### config.mk
export PLATFORM = asap7
export DESIGN_NAME = z80fi_insn_recorder
export DESIGN_NICKNAME = d
export VERILOG_FILES = /design/src/rtl/z80fi_insn_recorder_pkg.sv /design/src/rtl/z80fi_insn_recorder_mcycle_slot.sv /design/src/rtl/z80fi_insn_recorder.sv
export SDC_FILE = /design/constraint.sdc
export NUM_CORES = 1
export LEC_CHECK = 0
export BUFFER_PORTS_ARGS = -buffer_cell BUFx4_ASAP7_75t_R
export CAP_MARGIN = 20
export CORE_MARGIN = 0.5
export CORE_UTILIZATION = 57
export CORNER = TC
export DETAILED_ROUTE_END_ITERATION = 12
export PLACE_DENSITY = 0.84
export SYNTH_ARGS = -nofsm -noshare
export SYNTH_HDL_FRONTEND = slang
export SYNTH_SLANG_ARGS = --single-unit
### constraint.sdc
# times in ps, capacitances in fF
create_clock -name clk -period 301 [get_ports clk]
set_input_delay 30.1 -clock clk [delete_from_list [all_inputs] [get_ports clk]]
set_output_delay 30.1 -clock clk [all_outputs]
set_load 5 [all_outputs]
### src/rtl/z80fi_insn_recorder_pkg.sv
// Shared types and constants for the z80fi instruction recorder.
// Holds the machine-cycle codes, the recorder state encoding and the fixed slot-port count.
package z80fi_insn_recorder_pkg;

  localparam int CYCLE_W   = 3;
  localparam int NUM_SLOTS = 5;
  localparam int IDX_W     = 3;
  localparam int LEN_W     = 3;

  typedef enum logic [CYCLE_W-1:0] {
    CYCLE_NONE     = 3'd0,
    CYCLE_M1       = 3'd1,
    CYCLE_RDWR_MEM = 3'd2,
    CYCLE_RDWR_IO  = 3'd3,
    CYCLE_INTACK   = 3'd4,
    CYCLE_NMI      = 3'd5,
    CYCLE_BUSREQ   = 3'd6,
    CYCLE_INTERNAL = 3'd7
  } cycle_t;

  typedef enum logic {
    ST_IDLE   = 1'b0,
    ST_ACTIVE = 1'b1
  } rec_state_t;

endpackage

### src/rtl/z80fi_insn_recorder_mcycle_slot.sv
// One M-cycle slot: cycle type plus a saturating T-state counter.
// tcount_upd is the count including this clock's tick, so a closing packet can capture it.
module z80fi_insn_recorder_mcycle_slot
  import z80fi_insn_recorder_pkg::*;
#(
  parameter int TC_W = 4
) (
  input  logic               clk,
  input  logic               reset,
  input  logic               load,
  input  logic               clear,
  input  logic               tick,
  input  logic [CYCLE_W-1:0] type_in,
  output logic [CYCLE_W-1:0] slot_type,
  output logic [TC_W-1:0]    tcount_upd
);

  logic [TC_W-1:0] tcount;

  assign tcount_upd = (tick && !(&tcount)) ? tcount + 1'b1 : tcount;

  // load beats clear: a new instruction may open on the same clock the old one closes
  always_ff @(posedge clk) begin
    if (reset) begin
      slot_type <= CYCLE_NONE;
      tcount    <= '0;
    end else if (load) begin
      slot_type <= type_in;
      tcount    <= '0;
    end else if (clear) begin
      slot_type <= CYCLE_NONE;
      tcount    <= '0;
    end else begin
      tcount    <= tcount_upd;
    end
  end

endmodule

### src/rtl/z80fi_insn_recorder.sv
// Collects one retired instruction's bytes, M-cycle slots and IP before/after,
// and emits them as a single-cycle z80fi_valid packet.
//   state     | meaning
//   ST_IDLE   | no instruction open
//   ST_ACTIVE | accumulating the current instruction
module z80fi_insn_recorder
  import z80fi_insn_recorder_pkg::*;
#(
  parameter int MAX_BYTES   = 4,
  parameter int MAX_MCYCLES = 5,
  parameter int TC_W        = 4
) (
  input  logic                   clk,
  input  logic                   reset,
  input  logic                   mc_start,
  input  logic [CYCLE_W-1:0]     mc_type,
  input  logic                   t_tick,
  input  logic                   byte_valid,
  input  logic [7:0]             byte_data,
  input  logic                   insn_end,
  input  logic [15:0]            ip_cur,
  output logic                   z80fi_valid,
  output logic [8*MAX_BYTES-1:0] z80fi_insn,
  output logic [LEN_W-1:0]       z80fi_insn_len,
  output logic [CYCLE_W-1:0]     z80fi_mcycle_type1,
  output logic [CYCLE_W-1:0]     z80fi_mcycle_type2,
  output logic [CYCLE_W-1:0]     z80fi_mcycle_type3,
  output logic [CYCLE_W-1:0]     z80fi_mcycle_type4,
  output logic [CYCLE_W-1:0]     z80fi_mcycle_type5,
  output logic [TC_W-1:0]        z80fi_tcycles1,
  output logic [TC_W-1:0]        z80fi_tcycles2,
  output logic [TC_W-1:0]        z80fi_tcycles3,
  output logic [TC_W-1:0]        z80fi_tcycles4,
  output logic [TC_W-1:0]        z80fi_tcycles5,
  output logic [15:0]            z80fi_reg_ip_in,
  output logic [15:0]            z80fi_reg_ip_out,
  output logic                   z80fi_rec_err
);

  rec_state_t state, state_nxt;
  logic open_insn, close_insn, advance, tick_en, byte_en;

  logic [8*MAX_BYTES-1:0] bytes_q, bytes_nxt;
  logic [LEN_W-1:0]       len_q, len_nxt;
  logic [IDX_W-1:0]       idx_q;
  logic [15:0]            ip_in_q;
  logic                   err_q, err_nxt, byte_ovf, mc_ovf;

  logic [NUM_SLOTS-1:0][CYCLE_W-1:0] slot_type;
  logic [NUM_SLOTS-1:0][TC_W-1:0]    slot_tc;

  logic [NUM_SLOTS-1:0][CYCLE_W-1:0] pkt_type;
  logic [NUM_SLOTS-1:0][TC_W-1:0]    pkt_tc;
  logic [15:0]                       ip_out_q;

  always_ff @(posedge clk) begin
    if (reset) state <= ST_IDLE;
    else       state <= state_nxt;
  end

  always_comb begin
    state_nxt = state;
    case (state)
      ST_IDLE:   if (mc_start) state_nxt = ST_ACTIVE;
      ST_ACTIVE: if (insn_end) state_nxt = mc_start ? ST_ACTIVE : ST_IDLE;
      default:   state_nxt = ST_IDLE;
    endcase
  end

  always_comb begin
    open_insn  = 1'b0;
    close_insn = 1'b0;
    advance    = 1'b0;
    tick_en    = 1'b0;
    byte_en    = 1'b0;
    case (state)
      ST_IDLE: begin
        open_insn = mc_start;
        byte_en   = byte_valid && mc_start;
      end
      ST_ACTIVE: begin
        close_insn = insn_end;
        open_insn  = insn_end && mc_start;
        advance    = mc_start && !insn_end;
        tick_en    = t_tick;
        byte_en    = byte_valid;
      end
      default: ;
    endcase
  end

  always_comb begin
    bytes_nxt = bytes_q;
    len_nxt   = len_q;
    byte_ovf  = 1'b0;
    if (byte_en) begin
      if (len_q == LEN_W'(MAX_BYTES)) begin
        byte_ovf = 1'b1;
      end else begin
        bytes_nxt[8*len_q +: 8] = byte_data;
        len_nxt                 = len_q + 1'b1;
      end
    end
    mc_ovf  = advance && (idx_q >= IDX_W'(MAX_MCYCLES));
    err_nxt = err_q | byte_ovf | mc_ovf;
  end

  // idx_q parks at MAX_MCYCLES+1 once a slot is dropped so later ticks are discarded too
  always_ff @(posedge clk) begin
    if (reset) begin
      bytes_q <= '0;
      len_q   <= '0;
      idx_q   <= '0;
      ip_in_q <= '0;
      err_q   <= 1'b0;
    end else if (close_insn) begin
      bytes_q <= '0;
      len_q   <= '0;
      err_q   <= 1'b0;
      idx_q   <= open_insn ? IDX_W'(1) : '0;
      ip_in_q <= open_insn ? ip_cur : '0;
    end else if (open_insn) begin
      bytes_q <= bytes_nxt;
      len_q   <= len_nxt;
      err_q   <= err_nxt;
      idx_q   <= IDX_W'(1);
      ip_in_q <= ip_cur;
    end else begin
      bytes_q <= bytes_nxt;
      len_q   <= len_nxt;
      err_q   <= err_nxt;
      if (advance && (idx_q <= IDX_W'(MAX_MCYCLES))) idx_q <= idx_q + 1'b1;
    end
  end

  for (genvar i = 0; i < NUM_SLOTS; i++) begin : g_slot
    if (i < MAX_MCYCLES) begin : g_used
      logic load_i, tick_i;
      assign load_i = (open_insn && (i == 0)) || (advance && (idx_q == IDX_W'(i)));
      assign tick_i = tick_en && (idx_q == IDX_W'(i + 1));
      z80fi_insn_recorder_mcycle_slot #(.TC_W(TC_W)) u_slot (
        .clk        (clk),
        .reset      (reset),
        .load       (load_i),
        .clear      (close_insn),
        .tick       (tick_i),
        .type_in    (mc_type),
        .slot_type  (slot_type[i]),
        .tcount_upd (slot_tc[i])
      );
    end else begin : g_unused
      assign slot_type[i] = CYCLE_NONE;
      assign slot_tc[i]   = '0;
    end
  end

  always_ff @(posedge clk) begin
    if (reset) begin
      z80fi_valid     <= 1'b0;
      z80fi_insn      <= '0;
      z80fi_insn_len  <= '0;
      z80fi_rec_err   <= 1'b0;
      z80fi_reg_ip_in <= '0;
      pkt_type        <= '0;
      pkt_tc          <= '0;
      ip_out_q        <= '0;
    end else begin
      z80fi_valid <= close_insn;
      if (close_insn) begin
        z80fi_insn      <= bytes_nxt;
        z80fi_insn_len  <= len_nxt;
        z80fi_rec_err   <= err_nxt;
        z80fi_reg_ip_in <= ip_in_q;
        pkt_type        <= slot_type;
        pkt_tc          <= slot_tc;
      end
      if (z80fi_valid) ip_out_q <= ip_cur;
    end
  end

  // ip_out reflects ip_cur of the valid clock itself, then holds until the next packet
  assign z80fi_reg_ip_out = z80fi_valid ? ip_cur : ip_out_q;

  assign z80fi_mcycle_type1 = pkt_type[0];
  assign z80fi_mcycle_type2 = pkt_type[1];
  assign z80fi_mcycle_type3 = pkt_type[2];
  assign z80fi_mcycle_type4 = pkt_type[3];
  assign z80fi_mcycle_type5 = pkt_type[4];
  assign z80fi_tcycles1     = pkt_tc[0];
  assign z80fi_tcycles2     = pkt_tc[1];
  assign z80fi_tcycles3     = pkt_tc[2];
  assign z80fi_tcycles4     = pkt_tc[3];
  assign z80fi_tcycles5     = pkt_tc[4];

endmodule

# Yosys cells after proc, flatten, opt, wreduce, memory -nomap -nowiden
# Cells that the tools add are included.
[classes]
addsub = 8
multipliers = 0
div = 0
magnitude_cmp = 2
n_eq_ne = 6
shifts = 2
mux = 34
bitwise = 3
reduce_logical = 46
[ops]
columns = ["op", "n"]
rows = [
  ["$mux 16", 4],
  ["$mux 32", 2],
  ["$neg 6->34", 1],
  ["$shift 8x34->32 const A", 1],
  ["$shiftx 8x34->32", 1],
  ["$mux 3", 11],
  ["$bwmux 32", 1],
  ["$add 4x1->4 const B", 5],
  ["$logic_and 1x1->1", 20],
  ["$mux 4", 5],
  ["$reduce_and 4->1", 5],
  ["$reduce_or 3->1", 5],
  ["$reduce_bool 2->1", 6],
  ["$eq 3x3->1 const B", 3],
  ["$mux 1", 8],
  ["$add 3x1->3 const B", 2],
  ["$eq 3x2->1 const B", 2],
  ["$logic_not 1->1", 6],
  ["$pmux 1 s2", 3],
  ["$eq 3x1->1 const B", 1],
  ["$ge 3x3->1 const B", 1],
  ["$le 3x3->1 const B", 1],
  ["$logic_not 3->1", 1],
  ["$reduce_bool 3->1", 1],
  ["4 further kinds", 5],
]
[totals]
regBits = 195
latchBits = 0
ramBits = 0
rom_bits = 0
out_inout_bits = 104
wordCells = 133
n_memories = 0

# Logic depth before layout (Yosys ltp)
# Gate-level depths: netlist (run 1).
[logic_depth]
depth_word = 7
ltp_mapped = 7

# Hierarchy
# From an unflattened synthesis (run 1), not the netlist that was laid out.
[unflattened]
cells_unflattened = 946
hier_area_um2 = 124.732
[modules_own_cells]
columns = ["mod", "instances", "cells_per_inst", "area_each_um2", "seq_area_each_um2"]
rows = [
  ["z80fi_insn_recorder", 1, 736, 98.342, 46.656],
  ["z80fi_insn_recorder_mcycle_slot", 5, 42, 5.278, 2.041],
]

# Worst setup path before layout (run 1)
# No wires, ideal clock.
[synth_timing]
kind = "register to register"
from = "register state"
to = "register ip_in_q[10]"
setup_ps = 20.2
arrival_ps = 239.8
setup_slack_ps = 41.0
path_stages_with_launch = 8
n_path_buf = 4
period_less_slack_ps = 260.0
path_cell_list = "DFFHQNx1 > BUFx2 > OA21x2 > BUFx3 > OA21x2 > BUFx3 > BUFx2 > AO22x1"
[synth_via]
elab_chain_cells = 4
[synth_rtl]
columns = ["item", "line_no", "source"]
rows = [
  ["start: declaration", "z80fi_insn_recorder.sv:40", "rec_state_t state, state_nxt;"],
  ["start signal: assignment", "z80fi_insn_recorder.sv:58", "else state <= state_nxt;"],
  ["$not 1->1", "z80fi_insn_recorder.sv:76", "case (state)"],
  ["$pmux 1 s2", "z80fi_insn_recorder.sv:76", ""],
  ["$mux 16", "z80fi_insn_recorder.sv:121", "ip_in_q <= open_insn ? ip_cur : '0;"],
  ["$mux 16", "z80fi_insn_recorder.sv:116", "end else if (close_insn) begin"],
  ["end signal: assignment", "z80fi_insn_recorder.sv:121", ""],
  ["end signal: assignment", "z80fi_insn_recorder.sv:127", "ip_in_q <= ip_cur;"],
  ["end: declaration", "z80fi_insn_recorder.sv:46", "logic [15:0] ip_in_q;"],
]
# Several ways; a longest one is shown, not always the timed one.
# A chain may end at the register's enable or synchronous reset.

# Worst setup path after layout (run 1)
[layout_timing]
from = "register z80fi_valid"
to = "output port z80fi_reg_ip_out[14]"
[layout_via]
elab_chain_cells = 1
[layout_rtl]
columns = ["item", "line_no", "source"]
rows = [
  ["start: declaration", "z80fi_insn_recorder.sv:22", "output logic z80fi_valid,"],
  ["start signal: assignment", "z80fi_insn_recorder.sv:168", "z80fi_valid <= close_insn;"],
  ["$mux 16", "n/a", ""],
  ["end: declaration", "z80fi_insn_recorder.sv:36", "output logic [15:0] z80fi_reg_ip_out,"],
]
# No other way between the ends.

==> key figures, run 1 <==
Outcome
  • Outcome: finished, final reports clean

STA
  • Worst slew margin: 61.6%
  • Slew Limit Fails: 0
  • Max Clock Freq: ~3500 MHz
  • Final setup margin: around 12 ps
  • Period Utilization, post-route: 96.1%
  • Final hold violations: 0
  • Final TNS setup: 0 ps
  • Endpoints failing setup: 0
  • Worst hold margin: around 5.7 ps
  • Least-Margin Pin Slew: between 100 and 150 ps
  • Min Tclk post-route: approximately 290 ps
  • Skew final: 5.75 ps

Layout
  • Area delta synth->final: 24.1%
  • Fill cells: just under 900
  • Share of post-route cells with drive strength above 1: between 30% and 40%
  • Sequential cell area: approximately 57 um2
  • Multi-input gate area: 45.0 um2
  • Most frequent cells in the layout: 195 x DFFHQNx1, 145 x INVx1, 137 x BUFx4
  • Fin nets: just over 1k
  • # diodes: 0
  • Commonest non-fill, non-tap cell in the layout: DFFHQNx1

Placement
  • Routability cong.: 0.554
  • Buffers on Ports: ~140
  • Pre-CTS WS: approximately 23 ps
  • Post-DP HPWL: between 1000 and 1500 um

Power
  • Gate power share: 9.4%
  • Net Sw Frac: roughly a quarter
  • Clock share of power: between 30% and 40%
  • Pwr dens: 11300 nW/um2
  • Design Power: approximately 1600 uW
  • Leak: roughly 0.13 uW
  • Max IR drop VDD: around 4700 uV
  • Register share of total power: about half
  • Internal power: about 1200 uW
  • Psw: 401 uW

Logic synthesis
  • Prevailing post-synth register cell: DFFHQNx1
  • Syn avg cell area: 0.138 um2
  • Synth Register Bits: 195
  • Synth top area share: around 51%
  • Syn Nets: roughly 840
  • Synth cell types: 28
  • Synth top area cells: DFFHQNx1 51%, OAI22x1 6.4%, AO22x1 5.8%, INVx1 5.8%, NOR2x1 5.5%
  • Sequential element share of the synthesized area: 51.3%
  • Cell Area, Synth: between 100 and 150 um2
  • Syn. warnings: 1
  • Synth async-reset ratio: 0%
  • Post-Syn Instances: slightly above 800
  • Yosys top cell by area: DFFHQNx1

Clock network
  • CTS max path bufs: 2
  • Root buffer cell: BUFx4
  • Clock Sink Count: 195
  • CTS tree: done
  • Clk pin slew, worst setup/hold paths: 20 ps
  • H-tree Lvls: 4
  • Post-CTS Setup Bufs: 0
  • TritonCTS Buffers: 17
  • Clk Latency, worst-skew pair: around 85 ps

Floorplanning
  • # rows: 51
  • I/O pins: 137
  • Vert. Die Dim: about 15 um
  • Core area: ~190 um2
  • Starting Density: around three fifths
  • DIE WIDTH: around 15 um
  • DIE AREA: around 220 um2

Global routing
  • First-pass GRT wire length: 3190 um
  • GR Overflow Total: 0
  • Vias in the first global route: approximately 7.0k
  • Largest net degree at the start of global routing: 55
  • Total GRT Usage: ~11%

Critical path
  • Critical Path RT: approximately 270 ps
  • Worst Setup Start Kind: register
  • WP data arrival: around 260 ps
  • R2R setup slack: approximately 13 ps
  • Critical path class: reg2out
  • Critical Path End Type: primary output
  • Critical-path maximum fanout: 8

Drt
  • DRT Pass-1 Iters: 4
  • WL final: a little over 2000 um
  • Iter 0 DRT Violations: about 190
  • Routed Antenna Nets: 0
  • Overall via count from detail_route: between 7k and 8k
  • DRC: 0
  • Vias per cell: 6.83
  • Routed length per instance: 1.83 um

Job
  • Max_cap viols: 0

Worst hold path
  • Worst Hold Class: in2reg
worst paths after layout:
kind                                                            from                     to  depth (start not counted)
worst max-delay path                                     z80fi_valid   z80fi_reg_ip_out[14]                          5
worst max register to register                                 state          z80fi_insn[9]                          5
worst min register to register  g_slot[2].g_used.u_slot.slot_type[1]  z80fi_mcycle_type3[1]                          1
worst min-delay path                                      ip_cur[14]           ip_out_q[14]                          5
layout make-up:
type	count	share of cell area (%)
flip-flops and latches	195	41.3
multi-input cells	422	32.7
repair buffers	209	14.5
inverters	146	4.65
clock buffers	20	2.97
well taps	102	2.16
clock inverters	12	1.71
cell families after synthesis:
group,synth area share (%)
AND/OR/NAND/NOR,16.9
buffers and inverters,8.73
flip-flops,51.3
XOR/XNOR,0.145
AO/OA/AOI/OAI,22.9
routing by layer:
layer	part of all wire, %	track usage (%)	vias to the layer above	wire length [um]
M1	-	-	3040	-
M5	2.9	3.30	4	59
M6	0	0	0	0
M7	0	0	-	0
M2	39	25.2	3982	794
M3	48	21.0	441	967
M4	9.9	4.11	91	200
worst max-delay path, cell delays in order (launching register included):
cell and delay (ps):
DFFHQNx1 55, INVx2 15, BUFx4f 34, NAND2x2 20, OAI21x1 14, BUFx4 34
cells in the mapped netlist (all sizes together) (4+ instances only):
master  count
AO22       49
AND2       32
OR2         4
INV       146
OAI22      49
NAND2      31
AO21       58
NOR3        4
OA21       16
OA211       4
AO32        9
OR4         5
DFFHQN    195
AND4        6
NOR2       70
OR3        16
OAI21      21
BUF        43
AND3       35
power groups by stage:
stage          sequential [uW]  clock, uW  combinational [uW]
4_1_cts                    796        618                 144
3_3_place_gp               824          0                 131
5_1_grt                    795        639                 153
2_1_floorplan              822          0                97.6
6_report                   795        615                 147
3_5_place_dp               824          0                 132
registers in the layout (all words and copies together) (netlist names), 4 cells and up:
signal                          flops
ip_out_q                           16
z80fi_tcycles2                      4
z80fi_tcycles1                      4
z80fi_tcycles4                      4
ip_in_q                            16
g_slot.g_used.u_slot.tcount        20
z80fi_tcycles3                      4
z80fi_insn                         32
z80fi_tcycles5                      4
bytes_q                            32
z80fi_reg_ip_in                    16
g_slot.g_used.u_slot.slot_type     15
metrics by stage:
step	cell area (um2)	util, %	cells
after floorplan	111	-	806
after global placement	126	66.1	1018
after detailed placement	126	66.1	1018
after CTS	137	71.5	1102
after global routing	138	72.0	1106
final	138	72.0	1106
repair_timing:
item                                    CTS  global route
hold endpoints to repair                 76             2
hold buffers                             52             2
endpoints found under the setup margin    0            16
gates resized for setup                   0            16
(Power assumes the default switching activity.)
==> inputs of run 2 (changes only) <==
--- a/config.mk
+++ b/config.mk
@@ -7,11 +7,14 @@
 export LEC_CHECK = 0
 export BUFFER_PORTS_ARGS = -buffer_cell BUFx4_ASAP7_75t_R
 export CAP_MARGIN = 20
+export CELL_PAD_IN_SITES_DETAIL_PLACEMENT = 2
+export CELL_PAD_IN_SITES_GLOBAL_PLACEMENT = 2
+export CORE_ASPECT_RATIO = 0.8
 export CORE_MARGIN = 0.5
-export CORE_UTILIZATION = 57
+export CORE_UTILIZATION = 38
 export CORNER = TC
 export DETAILED_ROUTE_END_ITERATION = 12
-export PLACE_DENSITY = 0.84
+export PLACE_DENSITY = 0.85
 export SYNTH_ARGS = -nofsm -noshare
 export SYNTH_HDL_FRONTEND = slang
 export SYNTH_SLANG_ARGS = --single-unit
==> run 2 against run 1 <==
Against the previous run:
- design area up 1.4%
- sequential power about the same
- via count grew 4.4%
- hold slack lost 1.3 ps
- fmax is 0.29% lower
==> key figures, run 2 (synthesized netlist as in run 1, its figures left out) <==
Global routing
  • Vias in the first global route: 7710
  • First-pass GRT wire length: slightly below 4000 um
  • GR Overflow Total: 0
  • Total GRT Usage: a little under a tenth
  • Largest net degree at the start of global routing: 55

Placement
  • Placed cell count: 1026
  • Routability cong.: about 0.53
  • Placed Area: around 130 um2
  • Buffers on Ports: ~140
  • Post-DP HPWL: about 1700 um
  • Pre-CTS WS: 16.4 ps

Layout
  • Layout Cells excl Fill: approximately 1.1k
  • Fin nets: approximately 1k
  • Sequential cell area: 56.9 um2
  • Multi-input gate area: 45.3 um2
  • Final instance area: roughly 140 um2
  • Area delta synth->final: 25.8%
  • Share of post-route cells with drive strength above 1: between 30% and 40%
  • # diodes: 0
  • Most frequent cells in the layout: 195 x DFFHQNx1, 145 x INVx1, 132 x BUFx4
  • Fill cells: roughly 1.7k
  • Top flop regs: bytes_q: 32 flops, z80fi_insn: 32 flops, g_slot.g_used.u_slot.tcount: 20 flops
  • Commonest non-fill, non-tap cell in the layout: DFFHQNx1

STA
  • RSZ-0062 raised after global routing: false
  • Max Clock Freq: roughly 3400 MHz
  • Endpoints failing setup: 0
  • Least-Margin Pin Slew: roughly 160 ps
  • Final TNS setup: 0 ps
  • Min Tclk post-route: just under 300 ps
  • Worst hold margin: between 4 and 5 ps
  • Worst slew margin: 50.1%
  • Period Utilization, post-route: between 90% and 100%
  • Slew Limit Fails: 0
  • Skew final: 6.32 ps
  • Final setup margin: 10.8 ps
  • Final hold violations: 0

Critical path
  • Worst Setup Start Kind: register
  • CP Cell Sequence: INVx3 > BUFx10 > NAND2x2 > OAI21x1 > BUFx4
  • WP data arrival: about 260 ps
  • Critical Path RT: 271 ps
  • Critical-path maximum fanout: 4
  • R2R setup slack: approximately 16 ps
  • CP max stage delay: a little under 60 ps
  • Critical Path End Type: primary output
  • Critical path class: reg2out
  • Slowest-stage cell, CP: DFFHQNx1

Job
  • Max_cap viols: 0

Drt
  • WL final: 2580 um
  • Vias per cell: approximately 7
  • DRT Pass-1 Iters: 2
  • Routed length per instance: roughly 2.3 um
  • Iter 0 DRT Violations: approximately 160
  • DRC: 0
  • Overall via count from detail_route: 7890
  • Routed Antenna Nets: 0

Power
  • Pwr dens: between 10000 and 15000 nW/um2
  • Leak: roughly 0.14 uW
  • Max IR drop VDD: 5260 uV

Clock network
  • CTS tree: done
  • Clk pin slew, worst setup/hold paths: 23 ps
  • Root buffer cell: BUFx4
  • TritonCTS Buffers: 17
  • Clk Latency, worst-skew pair: 87 ps
  • H-tree Lvls: 4
  • CTS max path bufs: 2
  • Clock Sink Count: roughly 200

Floorplanning
  • DIE WIDTH: between 20 and 25 um
  • DIE AREA: between 300 and 400 um2
  • Starting Density: 38.6%
  • I/O pins: about 140
  • # rows: 56
  • Core area: roughly 290 um2
  • Vert. Die Dim: 16.3 um

Outcome
  • Outcome: finished, final reports clean

Worst hold path
  • Worst Hold Class: in2reg
[run 2: changes by cell type in the layout (fill, tap and decap cells not counted), sizes merged]
cell,before,now
INV,153,151
BUF,229,231
[run 2: routing by layer]
| layer | track usage (%) | wire length, um | vias to the layer above |
|---|---|---|---|
| M7 | 0 | 0 | - |
| M6 | 0 | 0 | 0 |
| M5 | 2.08 | 68 | 0 |
| M4 | 2.81 | 124 | 119 |
| M3 | 19.7 | 1320 | 294 |
| M2 | 21.0 | 1070 | 4436 |
| M1 | - | - | 3041 |
[run 2: through the flow]
| step | total power, uW | util (%) |
|---|---|---|
| floorplan | 920 | - |
| detailed placement | 957 | 44.0 |
| global route | 1670 | 48.5 |
| global placement | 955 | 44.0 |
| CTS | 1630 | 48.0 |
| finish | 1630 | 48.5 |
[run 2: worst max-delay path, delay by kind of cell, from the launching register on]
family | cells | cell delay, ps
buf+inv | 3 | 84
flops | 1 | 59
simple gates | 1 | 14
compound gates | 1 | 13
[run 2: what timing repair did]
item	4_1_cts	5_1_grt
endpoints found under the setup margin	10	33
hold buffers	52	1
gates resized for setup	15	21
pin swaps	2	8
setup buffers	0	3
endpoints found under the hold margin	84	1
gates cloned	0	3
[run 2: area by class of cell]
class	instances	share of cell area (%)
flip-flops and latches	195	40.8
multi-input cells	422	32.5
repair buffers	210	14.7
inverters	146	4.60
clock buffers	21	3.50
well taps	112	2.34
clock inverters	10	1.58
[run 2: final timing paths]
kind,from,to,cells after the start
min,ip_cur[3],ip_in_q[3],4
min reg2reg,z80fi_insn[14],z80fi_insn[14],1
max reg2reg,idx_q[2],z80fi_tcycles5[2],5
max,z80fi_valid,z80fi_reg_ip_out[7],5
[run 2: power by group]
group | internal [uW] | switching (uW)
Combinational | 60.8 | 92.1
Clock | 369 | 315
Sequential | 787 | 7.41
==> inputs of run 3 (changes only) <==
==> constraint.sdc (replaced) <==
# times in ps, capacitances in fF
create_clock -name clk -period 301 [get_ports clk]
set_input_delay 30.1 -clock clk [delete_from_list [all_inputs] [get_ports clk]]
set_output_delay 30.1 -clock clk [all_outputs]
set_load 10 [all_outputs]
==> run 3 against run 2 <==
Against the previous run:
- die area unchanged
- fmax shrank 0.23%
- utilization down 0.071 points
- flip-flop and latch count did not move
- largest cell class unchanged
- sequential power is essentially flat
- hold slack improved by 1.8 ps
- register-to-register slack better by 2 ps
- clock skew shrank 0.19 ps
- final cell count decreased by 0.18%
- first-iteration DRC count decreased by 4.5%
- clock-buffer cell count unchanged
- total power rose by 0.65%
==> key figures, run 3 (synthesized netlist as in run 1, its figures left out) <==
Power
  • Psw: between 400 and 500 uW
  • Internal power: around 1200 uW
  • Register share of total power: between 40% and 50%
  • Gate power share: between 10% and 20%
  • Pwr dens: around 12000 nW/um2
  • Net Sw Frac: between 20% and 30%
  • Clock share of power: roughly two fifths
  • Max IR drop VDD: between 5000 and 6000 uV
  • Leak: ~0.14 uW

STA
  • Skew final: approximately 6 ps
  • Least-Margin Pin Slew: between 150 and 200 ps
  • RSZ-0062 raised after global routing: true
  • Worst slew margin: between 50% and 60%
  • Period Utilization, post-route: between 90% and 100%
  • Final hold violations: 0
  • Min Tclk post-route: 291 ps
  • Max Clock Freq: approximately 3400 MHz
  • Slew Limit Fails: 0
  • Endpoints failing setup: 0

Drt
  • Routed length per instance: 2.28 um
  • Wire length on M4: 128 um
  • DRC: 0
  • DRT Pass-1 Iters: 4
  • Vias per cell: about 7.0
  • Overall via count from detail_route: between 7k and 8k
  • Routed Antenna Nets: 0
  • Iter 0 DRT Violations: between 100 and 150
  • WL final: roughly 2500 um
  • Routed wl M3: about 1300 um
  • WL M2: 1040 um

Critical path
  • WP data arrival: 261 ps
  • Critical Path RT: roughly 270 ps
  • Critical path class: reg2out
  • Reg-to-reg startpoint: idx_q[2]
  • Worst Setup Start Kind: register
  • Critical-path maximum fanout: 9
  • R2R setup slack: ~18 ps
  • R2R Path End: z80fi_tcycles5[2]
  • Critical Path End Type: primary output
  • R2R cell count: 5
  • Crit. Startpoint: z80fi_valid

Layout
  • Fin nets: a little over 1k
  • Most frequent cells in the layout: 195 x DFFHQNx1, 145 x INVx1, 122 x BUFx4
  • Final instance area: 139 um2
  • Area delta synth->final: 25.6%
  • # diodes: 0
  • Top flop regs: bytes_q: 32 flops, z80fi_insn: 32 flops, g_slot.g_used.u_slot.tcount: 20 flops
  • Final core occ: between 40% and 50%
  • Share of post-route cells with drive strength above 1: a little under a third
  • Commonest non-fill, non-tap cell in the layout: DFFHQNx1

Clock network
  • CTS tree: done
  • Clk pin slew, worst setup/hold paths: approximately 21 ps
  • Root buffer cell: BUFx4
  • Clock Sink Count: 195
  • CTS max path bufs: 2
  • Clk Latency, worst-skew pair: between 80 and 90 ps
  • H-tree Lvls: 4
  • TritonCTS Buffers: 17

Outcome
  • Outcome: finished, final reports clean

Worst hold path
  • WHS Endpoint: ip_out_q[12]
  • Hold path start: ip_cur[12]
  • Worst Hold Class: in2reg
  • Hold path cells: 5

Floorplanning
  • DIE AREA: 327 um2
  • Vert. Die Dim: about 16 um
  • Starting Density: between 30% and 40%
  • Core area: 287 um2
  • I/O pins: approximately 140
  • DIE WIDTH: between 20 and 25 um
  • # rows: 56

Global routing
  • GR Overflow Total: 0
  • Largest net degree at the start of global routing: 55
  • Total GRT Usage: 9.40%
  • Vias in the first global route: 7760
  • First-pass GRT wire length: 3950 um

Placement
  • Buffers on Ports: around 140
  • Post-DP HPWL: roughly 1700 um
  • Placed Area: 126 um2
  • Routability cong.: 0.533

Job
  • Max_cap viols: 0
==> run 3: critical path, cell delays in order (launching register included) <==
cell and delay (ps):
DFFHQNx1 55, INVx2 16, BUFx12 32, NAND2x2 17, OAI21x1 16, BUFx6f 27
==> run 3: through the flow <==
stage | setup WS (ps) | cells | power [uW] | hold WS (ps) | setup TNS (ps)
after floorplan | 41.0 | 806 | 932 | 25.8 | 0
after global routing | -3.38 | 1114 | 1680 | 1.29 | -12.7
after global placement | 22.2 | 1026 | 967 | 52.3 | 0
after CTS | -6.81 | 1109 | 1640 | 2.07 | -35.6
after detailed placement | 16.4 | 1026 | 969 | 52.5 | 0
final | 10.2 | 1114 | 1640 | 6.24 | 0
==> run 3: final cells by class <==
| type | count | area [um2] |
|---|---|---|
| fill | 1744 | 148 |
| clock inverter | 10 | 2.20 |
| inverter | 146 | 6.40 |
| clock buffer | 21 | 4.88 |
| multi-input combinational | 422 | 45.3 |
| tap | 112 | 3.27 |
| sequential | 195 | 56.9 |
| timing repair buffer | 208 | 20.3 |
==> run 3: how the worst max path moves through the flow <==
stage / endpoint
3_5_place_dp: bytes_q[18]
5_1_grt: z80fi_reg_ip_out[4]
4_1_cts: z80fi_reg_ip_out[13]
3_3_place_gp: bytes_q[12]
2_1_floorplan: ip_in_q[10]
6_report: z80fi_reg_ip_out[1]
==> run 3: routing by layer <==
layer  track usage (%)  up-vias  part of all wire, %
M4                2.82      117                  5.0
M2                20.9     4300                   41
M7                   0        -                    0
M6                   0        0                    0
M5                2.30        0                  3.0
M1                   -     3037                    -
M3                19.7      303                   51
==> run 3: what timing repair did <==
item | 4_1_cts | 5_1_grt
resized for setup | 18 | 29
hold endpoints to repair | 84 | 0
setup buffers | 0 | 3
setup endpoints to repair | 16 | 33
pin swaps | 0 | 9
hold buffers | 52 | 0
gates cloned | 0 | 2
==> run 3: power groups by stage <==
| stage | logic [uW] | registers (uW) | clock network [uW] |
|---|---|---|---|
| floorplan | 110 | 822 | 0 |
| global placement | 144 | 823 | 0 |
| detailed placement | 146 | 824 | 0 |
| CTS | 159 | 795 | 689 |
| global route | 171 | 794 | 712 |
| finish | 165 | 794 | 683 |
